[config.mk]
export PLATFORM = asap7
export DESIGN_NAME = html_char_source
export DESIGN_NICKNAME = d
export VERILOG_FILES = /design/src/rtl/html_char_source_pkg.sv /design/src/rtl/html_char_source_fifo.sv /design/src/rtl/html_char_source.sv
export SDC_FILE = /design/constraint.sdc
export NUM_CORES = 1
export LEC_CHECK = 0
export ABC_CLOCK_PERIOD_IN_PS = 360
export BUFFER_PORTS_ARGS = -buffer_cell BUFx4_ASAP7_75t_R
export CELL_PAD_IN_SITES_DETAIL_PLACEMENT = 1
export CELL_PAD_IN_SITES_GLOBAL_PLACEMENT = 1
export CORE_MARGIN = 1
export CORE_UTILIZATION = 41
export CORNER = BC
export CTS_CLUSTER_DIAMETER = 50
export CTS_CLUSTER_SIZE = 28
export DETAILED_ROUTE_END_ITERATION = 10
export HOLD_SLACK_MARGIN = 15.0
export PLACE_DENSITY = 0.72
export SLEW_MARGIN = 20
export SYNTH_ARGS = -nofsm -noshare
export SYNTH_HDL_FRONTEND = slang
export SYNTH_HIERARCHICAL = 1
export SYNTH_MINIMUM_KEEP_SIZE = 0
export SYNTH_SLANG_ARGS = --single-unit
[constraint.sdc]
# times in ps, capacitances in fF
create_clock -name clock -period 360 [get_ports clock]
set_clock_uncertainty 5 [all_clocks]
set_input_delay 54 -clock clock [delete_from_list [all_inputs] [get_ports clock]]
set_output_delay 54 -clock clock [all_outputs]
set_load 5 [all_outputs]
[src/rtl/html_char_source_pkg.sv]
// html_defines: character constants and fetch-state type for the HTML character source.
`ifndef HTML_DEFINES_CHAR_BITES
`define HTML_DEFINES_CHAR_BITES
`define CHAR_BITES 8
`endif
package html_defines;
    localparam logic [`CHAR_BITES-1:0] CHAR_NUL   = 8'h00;
    localparam logic [`CHAR_BITES-1:0] CHAR_SPACE = 8'h20;
    localparam logic [`CHAR_BITES-1:0] CHAR_TAB   = 8'h09;
    localparam logic [`CHAR_BITES-1:0] CHAR_LF    = 8'h0A;
    localparam logic [`CHAR_BITES-1:0] CHAR_CR    = 8'h0D;
    typedef enum logic {FETCH, DONE} fetch_state_t;
    function automatic logic [`CHAR_BITES-1:0] ws_map(input logic [`CHAR_BITES-1:0] c);
        return (c == CHAR_TAB || c == CHAR_LF || c == CHAR_CR) ? CHAR_SPACE : c;
    endfunction
endpackage

[src/rtl/html_char_source_fifo.sv]
// char_fifo: power-of-two circular prefetch buffer; dout reads 0 while empty.
module char_fifo #(
    parameter int DEPTH = 4,
    parameter int WIDTH = 8,
    localparam int CW = $clog2(DEPTH) + 1,
    localparam int PW = $clog2(DEPTH)
) (
    input  logic             clock,
    input  logic             reset,
    input  logic             push,
    input  logic [WIDTH-1:0] din,
    input  logic             pop,
    output logic [WIDTH-1:0] dout,
    output logic [CW-1:0]    count
);
    logic [WIDTH-1:0] mem [DEPTH];
    logic [PW-1:0] rd_ptr, wr_ptr;
    assign dout = (count != '0) ? mem[rd_ptr] : '0;
    always_ff @(posedge clock)
        if (push) mem[wr_ptr] <= din;
    always_ff @(posedge clock) begin
        if (reset) begin
            rd_ptr <= '0;
            wr_ptr <= '0;
            count  <= '0;
        end else begin
            if (push) wr_ptr <= wr_ptr + PW'(1);
            if (pop) rd_ptr <= rd_ptr + PW'(1);
            count <= count + CW'(push) - CW'(pop);
        end
    end
endmodule

[src/rtl/html_char_source.sv]
// html_char_source: prefetches document bytes from a synchronous ROM and serves them one char per next_char.
// Optional WHITESPACE_COLLAPSE_EN maps tab/LF/CR to space and squeezes runs of spaces.
module html_char_source
    import html_defines::*;
#(
    parameter int ADDR_WIDTH = 12,
    parameter int DOC_LENGTH = 4096,
    parameter int FIFO_DEPTH = 4
) (
    input  logic                   clock,
    input  logic                   reset,
    input  logic                   enable,
    input  logic                   next_char,
    output logic [`CHAR_BITES-1:0] char,
    output logic                   char_valid,
    output logic                   at_end,
    output logic                   underflow,
    output logic [ADDR_WIDTH-1:0]  rom_addr,
    output logic                   rom_rd,
    input  logic [`CHAR_BITES-1:0] rom_data
);
    localparam int CW = $clog2(FIFO_DEPTH) + 1;
    localparam logic [ADDR_WIDTH:0] DOC_END = (ADDR_WIDTH+1)'(DOC_LENGTH);
    localparam logic [CW:0] DEPTH_W = (CW+1)'(FIFO_DEPTH);
    fetch_state_t state, state_d;
    logic [ADDR_WIDTH:0] addr;
    logic [CW-1:0] count, inflight;
    logic [CW:0] used;
    logic ret, issue, pop, push, drop;
    logic [`CHAR_BITES-1:0] byte_in;
    // a pop in this cycle already frees its slot, so the refill can issue alongside it
    assign pop        = enable && next_char && char_valid;
    assign used       = {1'b0, count} + {1'b0, inflight} - (CW+1)'(pop);
    assign issue      = state == FETCH && enable && used < DEPTH_W && addr < DOC_END;
    assign push       = ret && state == FETCH && rom_data != CHAR_NUL && !drop;
    assign char_valid = count != '0;
`ifdef WHITESPACE_COLLAPSE_EN
    logic last_space;
    assign byte_in = ws_map(rom_data);
    assign drop    = last_space && byte_in == CHAR_SPACE;
    always_ff @(posedge clock) begin
        if (reset) last_space <= 1'b0;
        else if (push) last_space <= byte_in == CHAR_SPACE;
    end
`else
    assign byte_in = rom_data;
    assign drop    = 1'b0;
`endif
    always_comb begin
        state_d = state;
        state_d = (state == FETCH && ((ret && rom_data == CHAR_NUL) || (addr == DOC_END && inflight == '0))) ? DONE : state;
    end
    always_ff @(posedge clock) begin
        if (reset) begin
            state     <= FETCH;
            addr      <= '0;
            inflight  <= '0;
            rom_rd    <= 1'b0;
            rom_addr  <= '0;
            ret       <= 1'b0;
            at_end    <= 1'b0;
            underflow <= 1'b0;
        end else begin
            state    <= state_d;
            ret      <= rom_rd;
            rom_rd   <= issue;
            inflight <= inflight + CW'(issue) - CW'(ret);
            at_end   <= state == DONE && count == '0 && inflight == '0;
            if (issue) begin
                rom_addr <= addr[ADDR_WIDTH-1:0];
                addr     <= addr + (ADDR_WIDTH+1)'(1);
            end
            if (enable && next_char && !char_valid && !at_end) underflow <= 1'b1;
        end
    end
    char_fifo #(.DEPTH(FIFO_DEPTH), .WIDTH(`CHAR_BITES)) u_fifo (
        .clock (clock),
        .reset (reset),
        .push  (push),
        .din   (byte_in),
        .pop   (pop),
        .dout  (char),
        .count (count)
    );
endmodule
==> results of run 1 <==
-- critical path, stage by stage (launching register included) --
cell,delay (ps)
DFFHQNx1,61
INVx1,32
OA211x2,39
OA21x2,18
BUFx4,22
-- final cells by class --
class | count | area, um^2 | area share (%)
inverters | 65 | 2.86 | 4.81
clock buffers | 13 | 1.62 | 2.72
flip-flops and latches | 74 | 21.6 | 36.3
multi-input cells | 249 | 26.7 | 44.9
well taps | 84 | 2.45 | 4.12
repair buffers | 40 | 4.01 | 6.75
clock inverters | 3 | 0.219 | 0.368
-- power groups by stage --
stage               clock network (mW)  logic, mW  registers [mW]
CTS                              0.231      0.531           0.502
finish                           0.227      0.528           0.501
global placement                     0      0.525           0.513
floorplan                            0      0.441           0.505
detailed placement                   0      0.529           0.514
global route                     0.241      0.549           0.506
-- kinds of logic after synthesis --
| family | after synthesis |
|---|---|
| adder cells (fa/ha/maj) | 2 |
| AO/OA/AOI/OAI | 118 |
| flip-flops | 74 |
| XOR/XNOR | 8 |
| buffers and inverters | 90 |
| AND/OR/NAND/NOR | 121 |
-- stage by stage --
| stage | util, % | cells | cell area, um^2 |
|---|---|---|---|
| global placement | 44.6 | 512 | 57.6 |
| CTS | 46.0 | 528 | 59.4 |
| global route | 46.0 | 528 | 59.4 |
| finish | 46.0 | 528 | 59.4 |
| floorplan | - | 413 | 53.6 |
| detailed placement | 44.6 | 512 | 57.6 |
-- registers in the layout, indices dropped and copies added, names as in the netlist, named ones only --
| signal | flops |
|---|---|
| addr | 13 |
| at_end | 1 |
| inflight | 3 |
| ret | 1 |
| rom_addr | 12 |
| rom_rd | 1 |
| state | 1 |
| u_fifo/count | 3 |
| u_fifo/mem | 32 |
| u_fifo/rd_ptr | 2 |
| u_fifo/wr_ptr | 2 |
| underflow | 1 |
-- routing by layer --
layer / vias to the layer above / share of wire, %
M1: 1469 / -
M2: 2015 / 44
M3: 117 / 48
M5: 0 / 3.5
M6: 0 / 0
M7: - / 0
M4: 36 / 4.1
-- how the worst max path moves through the flow --
stage,to,slack (ps),cells past startpoint
final,char[3],81,4
after global placement,u_fifo/count[2],65,10
after detailed placement,u_fifo/count[2],61,10
after global routing,inflight[2],76,10
after floorplan,u_fifo/count[2],82,10
after CTS,char[3],83,4
-- cells in the final DEF (no fill, tap or decap), types with 7 or more instances in the layout --
cell type  instances
DFFHQNx1          74
INVx1             64
BUFx4             44
OA21x2            43
AO21x1            26
OA211x2           21
NOR2x1            20
NAND2x1           18
OR3x1             16
AOI211x1          13
AND4x1            12
AND3x1            12
OR4x1             12
AND2x2             8
XNOR2x2            7
-- synth_stat cells, drive strengths merged --
master | instances | share of area [%]
INV | 65 | 5.3
AOI211 | 13 | 4.2
AND3 | 12 | 2.0
NOR2 | 20 | 3.3
NAND2 | 19 | 3.2
XOR2 | 1 | 0.30
OR4 | 15 | 2.9
OA211 | 21 | 4.6
AO22 | 1 | 0.24
OA21 | 43 | 8.2
AND2 | 9 | 1.6
AO31 | 1 | 0.44
NOR3 | 2 | 0.60
AND4 | 13 | 2.5
AO21 | 29 | 4.8
OR3 | 19 | 3.2
XNOR2 | 7 | 2.1
OR5 | 2 | 0.44
AND5 | 6 | 1.3
AOI21 | 5 | 1.1
OA31 | 1 | 0.41
DFFHQN | 74 | 40
OAI21 | 4 | 0.87
NAND3 | 1 | 0.30
FA | 2 | 0.76
BUF | 25 | 4.6
OR2 | 3 | 0.49
==> flow_summary_export.csv, run 1 <==
group,metric,value,unit
power,combPwrFrac,42.1,%
clock_tree,htree_levels,3,
place,dp.final_hpwl,738,um
sta,max_freq,3590,MHz
clock_tree,cts_max_path_buffers,2,
synth,synth_seq_area_share,40.3,%
synth,ys_types,38,
sta,finalSetupViolCount,0,
synth,synth_compound_area_share,24.9,%
sta,post-route-min-period,279,ps
synth,synth_comb_area_leader,"compound AO/OA/AOI/OAI gates",
worst_setup_path,worst_ep_arrival_time,220,ps
run,maxCapViolations,0,
die,io_pins,36,
power,finalPower,1.26,mW
synth,synth_area,53.6,um^2
routing,via_per_inst,6.89,
routing,wl_per_cell,2.05,um
routing,drt_iter0_markers,103,
global_routing,grt_pass1_wl,1730,um
layout,area_growth_syn_to_layout,10.9,%
sta,rsz0062_at_grt,"false",
worst_setup_path,setup.worst_path.start_class,"flip-flop",
sta,worstMarginPinSlew,106,ps
synth,synth.ff_latch_count,74,
sta,finalMaxSlewViolations,0,
synth,yosys_warnings,33,
die,floorplan.rows,42,
power,swShare,34.2,%
synth,synthAdderAreaFrac,0.761,%
synth,netlist_instances,413,
sta,timing.final.hold_violations,0,
power,seqPwrFrac,39.9,%
global_routing,use_m2,17.2,%
layout,fill_cells,827,
worst_hold_path,holdPathEnd,"u_fifo/mem[0][7]",
worst_setup_path,cp.required,301,ps
synth,synthXorXnorAreaFrac,2.39,%
routing,drc_errors,0,
sta,holdWs,22.4,ps
worst_setup_path,rrSetupSlack,85,ps
sta,layout_setup_ws,81.5,ps
global_routing,grt_overflow,0,
worst_setup_path,r2r_start,"u_fifo/count[1]",
clock_tree,post_cts_resized,0,
die,die-area,180,um^2
worst_setup_path,path_max_fanout,9,
routing,wirelength,1080,um
synth,synth_nets,427,
synth,syn_avg_cell_area,0.130,um^2
place,routabilityCongestion,0.522,
global_routing,use_m4,1.84,%
routing,dr_wl_m3,523,um
place,io_buffers,35,
clock_tree,clk_pin_slew,18,ps
layout,antenna_cells,0,
power,intPower,0.827,mW
sta,slew_headroom,67.0,%
clock_tree,cts_root_buf,"BUFx4",
global_routing,grt_pass1_vias,3617,
place,post-place-ws,61.1,ps
sta,setup_tns,0,ps
layout,layout-drive-gt1-share,34.7,%
clock_tree,clock_latency,47,ps
global_routing,track_usage,7.65,%
worst_setup_path,r2r-end,"inflight[2]",
global_routing,grt_max_degree,33,
die,initial_utilization,41.5,%
outcome,outcome,"finished, final reports clean",
layout,layout.nets,453,
worst_hold_path,hold_class,"in -> reg",
die,dieWidth,13.4,um
routing,num_vias,3637,
worst_setup_path,end_kind,"output port",
routing,m4_length,44,um
worst_setup_path,crit_type,"reg -> out",
die,floorplan.core_area,129,um^2
worst_setup_path,r2r_cells,10,
power,power_leakage,36.7,nW
worst_hold_path,whs_path_depth,2,
power,power.clock.fraction,18.0,%
synth,synth-simple-area-share,21.8,%
clock_tree,cts_setup_buffers,0,
die,die_h,13.4,um
clock_tree,cts.hold.buffers_added,0,
clock_tree,cts.sinks,74,
routing,dr.pass1.iters,3,
routing,wl_m2,473,um
power,p_switching,0.429,mW
power,vdd_ir_drop_max,0.00461,V
global_routing,grt_util_m3,15.1,%
global_routing,grt-busiest-layer,"M2",
worst_hold_path,hp-start,"rom_data[7]",
clock_tree,cts_tree,"done",
routing,drt.antenna.violating_nets,0,
sta,min_period_over_period,77.4,%
power,powerDensity,21100,mW/mm^2
clock_tree,numCtsBuffers,9,
(Power assumes the default switching activity.)
==> inputs of run 2 (changes only) <==
--- a/config.mk
+++ b/config.mk
@@ -5,7 +5,7 @@
 export SDC_FILE = /design/constraint.sdc
 export NUM_CORES = 1
 export LEC_CHECK = 0
-export ABC_CLOCK_PERIOD_IN_PS = 360
+export ABC_CLOCK_PERIOD_IN_PS = 270
 export BUFFER_PORTS_ARGS = -buffer_cell BUFx4_ASAP7_75t_R
 export CELL_PAD_IN_SITES_DETAIL_PLACEMENT = 1
 export CELL_PAD_IN_SITES_GLOBAL_PLACEMENT = 1
==> constraint.sdc (replaced) <==
# times in ps, capacitances in fF
create_clock -name clock -period 270 [get_ports clock]
set_clock_uncertainty 5 [all_clocks]
set_input_delay 40.5 -clock clock [delete_from_list [all_inputs] [get_ports clock]]
set_output_delay 40.5 -clock clock [all_outputs]
set_load 5 [all_outputs]
==> run 2 against run 1 <==
Total power up 36%. Via count rose by 4.6%. Non-clock buffer count rose by 19. Sequential power is 33% higher. Critical path type unchanged. Largest power group unchanged.
==> flow_summary_export.csv, run 2 (synthesis gave the netlist of run 1 again) <==
group,metric,value,unit
place,routabilityCongestion,0.523,
routing,num_vias,3806,
place,dp.final_hpwl,763,um
sta,finalSetupViolCount,0,
sta,holdWs,17.2,ps
power,power_leakage,38.5,nW
power,vdd_ir_drop_max,0.00621,V
routing,drt_iter0_markers,93,
sta,finalMaxSlewViolations,0,
layout,largest_reg_flops,32,
clock_tree,clock_latency,48,ps
routing,drc_errors,0,
sta,timing.final.hold_violations,0,
place,dp_cells,526,
worst_setup_path,path_buf_inv,2,
routing,via_per_inst,6.96,
layout,layout.nets,472,
layout,area_growth_syn_to_layout,14.1,%
die,floorplan.core_area,129,um^2
global_routing,grt_pass1_vias,3670,
worst_setup_path,crit_type,"reg -> out",
sta,post-route-min-period,258,ps
die,die_h,13.4,um
routing,dr.pass1.iters,3,
sta,setup_tns,0,ps
worst_hold_path,holdPathEnd,"underflow",
clock_tree,clk_pin_slew,17,ps
die,floorplan.rows,42,
power,seqPwrFrac,38.8,%
worst_setup_path,r2r-end,"inflight[2]",
clock_tree,cts_max_path_buffers,2,
power,power.clock.fraction,18.7,%
routing,wl_per_cell,2.03,um
layout,top_register,"u_fifo/mem",
routing,wirelength,1110,um
layout,antenna_cells,0,
clock_tree,htree_levels,3,
worst_setup_path,r2r_cells,10,
power,p_switching,0.572,mW
run,maxCapViolations,0,
worst_setup_path,end_kind,"output port",
die,dieWidth,13.4,um
worst_setup_path,worst_ep_arrival_time,213,ps
layout,reg.largest.list,"u_fifo/mem x32, addr x13, rom_addr x12",
clock_tree,cts_root_buf,"BUFx4",
routing,drt.antenna.violating_nets,0,
worst_setup_path,setup.worst_path.start_class,"flip-flop",
die,io_pins,36,
worst_setup_path,path_cells,"INVx1 -> OA211x2 -> OA21x2 -> BUFx4",
sta,slew_headroom,68.8,%
place,io_buffers,35,
die,initial_utilization,41.5,%
clock_tree,cts_tree,"done",
worst_setup_path,r2r_start,"u_fifo/count[2]",
sta,min_period_over_period,95.7,%
die,die-area,180,um^2
layout,final_cell_mix,"74 x DFFHQNx1, 63 x INVx1, 44 x BUFx4",
worst_setup_path,path_max_fanout,9,
layout,final_cells,547,
worst_setup_path,max_stage_delay,58,ps
worst_hold_path,hold_class,"in -> reg",
global_routing,track_usage,7.84,%
place,placed_area,58.8,um^2
layout,layout-drive-gt1-share,37.6,%
global_routing,grt_pass1_wl,1780,um
layout,postLayoutCellArea,61.2,um^2
layout,mostFrequentLayoutCell,"DFFHQNx1",
sta,max_freq,3870,MHz
worst_setup_path,rrSetupSlack,22,ps
worst_setup_path,cp_slowest_cell,"DFFHQNx1",
worst_hold_path,whs_path_depth,2,
power,powerDensity,28000,mW/mm^2
power,combPwrFrac,42.4,%
clock_tree,cts.sinks,74,
worst_setup_path,cp_top_family,"flip-flops",
power,finalPower,1.71,mW
worst_hold_path,hp-start,"reset",
sta,rsz0062_at_grt,"false",
worst_setup_path,cp.required,225,ps
power,swShare,33.4,%
power,intPower,1.14,mW
outcome,outcome,"finished, final reports clean",
sta,worstMarginPinSlew,99.8,ps
global_routing,grt_max_degree,33,
clock_tree,cts_setup_buffers,0,
global_routing,grt_overflow,0,
clock_tree,numCtsBuffers,9,
-- run 2: metal layers --
| metal | up-vias | GRT usage, % | share of wire, % | wire (um) |
|---|---|---|---|---|
| M3 | 168 | 15.2 | 47 | 527 |
| M5 | 2 | 2.83 | 3.0 | 33 |
| M6 | 0 | 0 | 0 | 0 |
| M4 | 36 | 2.24 | 5.7 | 63 |
| M1 | 1507 | - | - | - |
| M2 | 2093 | 18.0 | 44 | 486 |
| M7 | - | 0 | 0 | 0 |
-- run 2: how the worst max path moves through the flow --
| stage | to | slack (ps) | cells after the start |
|---|---|---|---|
| 6_report | char[2] | 12 | 4 |
| 5_1_grt | char[2] | 2 | 4 |
| 4_1_cts | char[2] | 11 | 4 |
| 3_5_place_dp | u_fifo/count[2] | -10 | 10 |
| 3_3_place_gp | u_fifo/count[2] | -9 | 10 |
| 2_1_floorplan | inflight[2] | 0.5 | 11 |
-- run 2: layout make-up --
type,instances,area (um^2)
flip-flops and latches,74,21.6
well taps,84,2.45
fillers,865,68.0
repair buffers,59,5.60
multi-input cells,249,26.7
inverters,65,2.87
clock buffers,16,1.95
-- run 2: what timing repair did --
action                                 CTS  global route
hold buffers                             4             1
gates resized for setup                  0             0
setup endpoints to repair                0             0
endpoints found under the hold margin    4             1
-- run 2: power groups by stage --
stage | clock network (mW) | registers [mW] | logic, mW
2_1_floorplan | 0 | 0.674 | 0.588
3_3_place_gp | 0 | 0.680 | 0.721
3_5_place_dp | 0 | 0.682 | 0.727
4_1_cts | 0.324 | 0.666 | 0.731
5_1_grt | 0.337 | 0.672 | 0.757
6_report | 0.321 | 0.665 | 0.727
-- run 2: per-stage QoR --
stage | utilization [%] | setup WS [ps]
after floorplan | - | 0.464
after global placement | 45.5 | -8.59
after detailed placement | 45.5 | -10.0
after CTS | 47.3 | 11.1
after global routing | 47.3 | 2.15
final | 47.3 | 11.7
==> inputs of run 3 (changes only) <==
--- a/config.mk
+++ b/config.mk
@@ -20,6 +20,4 @@
 export SLEW_MARGIN = 20
 export SYNTH_ARGS = -nofsm -noshare
 export SYNTH_HDL_FRONTEND = slang
-export SYNTH_HIERARCHICAL = 1
-export SYNTH_MINIMUM_KEEP_SIZE = 0
 export SYNTH_SLANG_ARGS = --single-unit
==> constraint.sdc (replaced) <==
# times in ps, capacitances in fF
create_clock -name clock -period 270 [get_ports clock]
set_clock_uncertainty 5 [all_clocks]
set_input_delay 13.5 -clock clock [delete_from_list [all_inputs] [get_ports clock]]
set_output_delay 13.5 -clock clock [all_outputs]
set_load 5 [all_outputs]
==> run 3 against run 2 <==
Sequential cell count unchanged. Non-clock buffer count rose by 30. Die area decreased by 4.2%.
==> flow_summary_export.csv, run 3 <==
group,metric,value,unit
synth,synth_area,50.9,um^2
worst_setup_path,path_max_fanout,4,
place,routabilityCongestion,0.494,
layout,top_register,"u_fifo.mem",
worst_hold_path,hp-start,"rom_data[2]",
synth,synth_top_area_cell,"DFFHQNx1",
layout,antenna_cells,0,
global_routing,grt_max_degree,33,
synth,syn_avg_cell_area,0.130,um^2
worst_setup_path,path_buf_inv,0,
sta,min_period_over_period,97.4,%
routing,num_vias,3525,
worst_hold_path,whs_path_depth,5,
clock_tree,post_cts_resized,0,
layout,mostFrequentLayoutCell,"DFFHQNx1",
die,floorplan.core_area,120,um^2
sta,post-route-min-period,263,ps
power,power_leakage,40.5,nW
clock_tree,cts_tree,"done",
layout,fin_util,51.4,%
worst_hold_path,hold_class,"in -> reg",
power,powerDensity,33000,mW/mm^2
synth,synth.ff_latch_count,74,
power,seqPwrFrac,33.8,%
worst_setup_path,cp.required,307,ps
synth,synth.most_common_cell,"DFFHQNx1",
clock_tree,cts_max_path_buffers,2,
synth,synth_top_flop_cell,"DFFHQNx1",
worst_hold_path,holdPathEnd,"u_fifo.mem[0][2]",
synth,synthArstFlopShare,0,%
power,power.clock.fraction,15.9,%
worst_setup_path,crit_type,"reg -> reg",
worst_setup_path,max_stage_delay,50,ps
synth,synth_nets,407,
routing,drt.antenna.violating_nets,0,
routing,wirelength,983,um
synth,netlist_instances,393,
sta,finalMaxSlewViolations,0,
worst_setup_path,path_cells,"XOR2x2 -> AO32x1 -> XNOR2x2 -> OA21x2 -> NAND2x2 -> AOI21x1 -> FAx1 -> XNOR2x2 -> XNOR2x2 -> AND2x2",
sta,worstMarginPinSlew,113,ps
clock_tree,clock_latency,48,ps
layout,layout-drive-gt1-share,41.4,%
synth,synthTopCellsByArea,"DFFHQNx1 42%, AO21x1 7.0%, NOR2x1 6.7%, OA21x2 4.6%, OA211x2 4.6%",
die,die-area,173,um^2
die,io_pins,36,
power,intPower,1.31,mW
global_routing,grt_pass1_wl,1650,um
worst_setup_path,cpMostUsedCell,"XNOR2x2",
clock_tree,cts_root_buf,"BUFx4",
layout,layout.nets,485,
worst_setup_path,cp_slowest_cell,"DFFHQNx2",
worst_setup_path,r2r_start,"u_fifo.count[1]",
sta,holdWs,19.7,ps
layout,final_cells,556,
layout,largest_reg_flops,32,
worst_setup_path,cp_top_family,"XOR/XNOR gates",
clock_tree,htree_levels,3,
layout,reg.largest.list,"u_fifo.mem x32, addr x13, rom_addr x12",
synth,ys_types,33,
worst_setup_path,setup.worst_path.start_class,"flip-flop",
place,dp.final_hpwl,646,um
synth,synth_seq_area_share,42.4,%
outcome,outcome,"finished, final reports clean",
die,die_h,13.1,um
power,combPwrFrac,50.3,%
worst_setup_path,r2r_cells,10,
synth,synth_commonest_cells,"74 x DFFHQNx1, 50 x INVx1, 41 x AO21x1, 39 x NOR2x1, 24 x NAND2x1",
power,swShare,35.3,%
power,vdd_ir_drop_max,0.0128,V
worst_setup_path,r2r-end,"inflight[2]",
run,maxCapViolations,0,
sta,slew_headroom,64.7,%
routing,dr.pass1.iters,4,
synth,yosys_warnings,1,
clock_tree,cts.sinks,74,
layout,final_cell_mix,"72 x DFFHQNx1, 50 x INVx1, 44 x BUFx4",
routing,wl_per_cell,1.77,um
die,floorplan.rows,40,
clock_tree,clk_pin_slew,18,ps
routing,drc_errors,0,
clock_tree,numCtsBuffers,9,
global_routing,track_usage,7.22,%
synth,synth_top_cell_area_share,42.4,%
place,dp_cells,500,
worst_setup_path,rrSetupSlack,7,ps
sta,max_freq,3800,MHz
place,io_buffers,35,
sta,finalSetupViolCount,0,
sta,rsz0062_at_grt,"false",
sta,setup_tns,0,ps
worst_setup_path,end_kind,"flip-flop",
layout,area_growth_syn_to_layout,20.5,%
routing,drt_iter0_markers,68,
power,p_switching,0.716,mW
routing,via_per_inst,6.34,
worst_setup_path,worst_ep_arrival_time,300,ps
die,dieWidth,13.1,um
global_routing,grt_overflow,0,
global_routing,grt_pass1_vias,3609,
sta,timing.final.hold_violations,0,
die,initial_utilization,42.6,%
run 3: cell count changes after synthesis, sizes merged, moves of 4 or more:
cell    previous run  this run
XNOR2              7        11
AOI211            13         0
AND3              12        16
AND4              13         6
OR3               19        11
AO21              29        41
OA21              43        23
AND2               9        14
NAND2             19        24
NOR2              20        39
INV               65        50
OR4               15         7
run 3: logic make-up after synthesis:
| logic type | share of synthesized area, % |
|---|---|
| AOI/OAI and AO/OA | 21.1 |
| xor gates and xnor gates | 4.72 |
| adders and majority gates | 0.801 |
| buffers and inverters | 7.70 |
| DFF | 42.4 |
| and+or+nand+nor | 23.4 |
run 3: layer usage:
layer  track usage, %  vias to the layer above  wire, um
M1                  -                     1458         -
M2               15.3                     1935       415
M3               14.9                       96       497
M4               1.81                       36        35
M5               3.03                        0        35
M6                  0                        0         0
M7                  0                        -         0
run 3: worst register-to-register path, delay by kind of cell (launching register included):
family          cells  stage delay, ps
compound gates      3              54
xor+xnor            4             104
fa+ha+maj           1              19
flops               1              50
simple gates        2              25
run 3: final cells by class:
class | count | area [um^2]
clock buffers | 11 | 1.59
multi-input cells | 247 | 25.5
inverters | 50 | 2.19
well taps | 80 | 2.33
repair buffers | 89 | 7.80
fillers | 839 | 58.1
clock inverters | 5 | 0.394
flip-flops and latches | 74 | 21.6
run 3: worst max-delay path by stage:
| stage | endpoint | cells past startpoint | start | slack, ps |
|---|---|---|---|---|
| 5_1_grt | inflight[2] | 10 | inflight[1] | 1 |
| 2_1_floorplan | inflight[2] | 11 | u_fifo.count[1] | -19 |
| 6_report | inflight[2] | 10 | u_fifo.count[1] | 7 |
| 3_5_place_dp | inflight[2] | 10 | u_fifo.count[1] | 0.4 |
| 3_3_place_gp | inflight[2] | 10 | u_fifo.count[1] | 4 |
| 4_1_cts | inflight[2] | 10 | u_fifo.count[1] | 3 |
run 3: repair_timing:
action / 4_1_cts / 5_1_grt
hold endpoints to repair: 50 / 0
endpoints found under the setup margin: 0 / 1
hold buffers: 38 / 0
setup buffers: 0 / 2
run 3: power by group through the flow:
stage                     Combinational [mW]  Clock [mW]  Sequential [mW]
after global placement                 0.983           0            0.702
after global routing                    1.06       0.339            0.693
final                                   1.02       0.323            0.686
after CTS                               1.02       0.327            0.687
after detailed placement               0.990           0            0.704
after floorplan                        0.810           0            0.708
run 3: through the flow:
stage	setup WS [ps]	power, mW	cell area, um^2
floorplan	-18.7	1.52	51.1
global placement	3.58	1.69	56.5
detailed placement	0.436	1.69	56.5
CTS	3.27	2.03	61.2
global route	0.953	2.10	61.4
finish	7.13	2.03	61.4
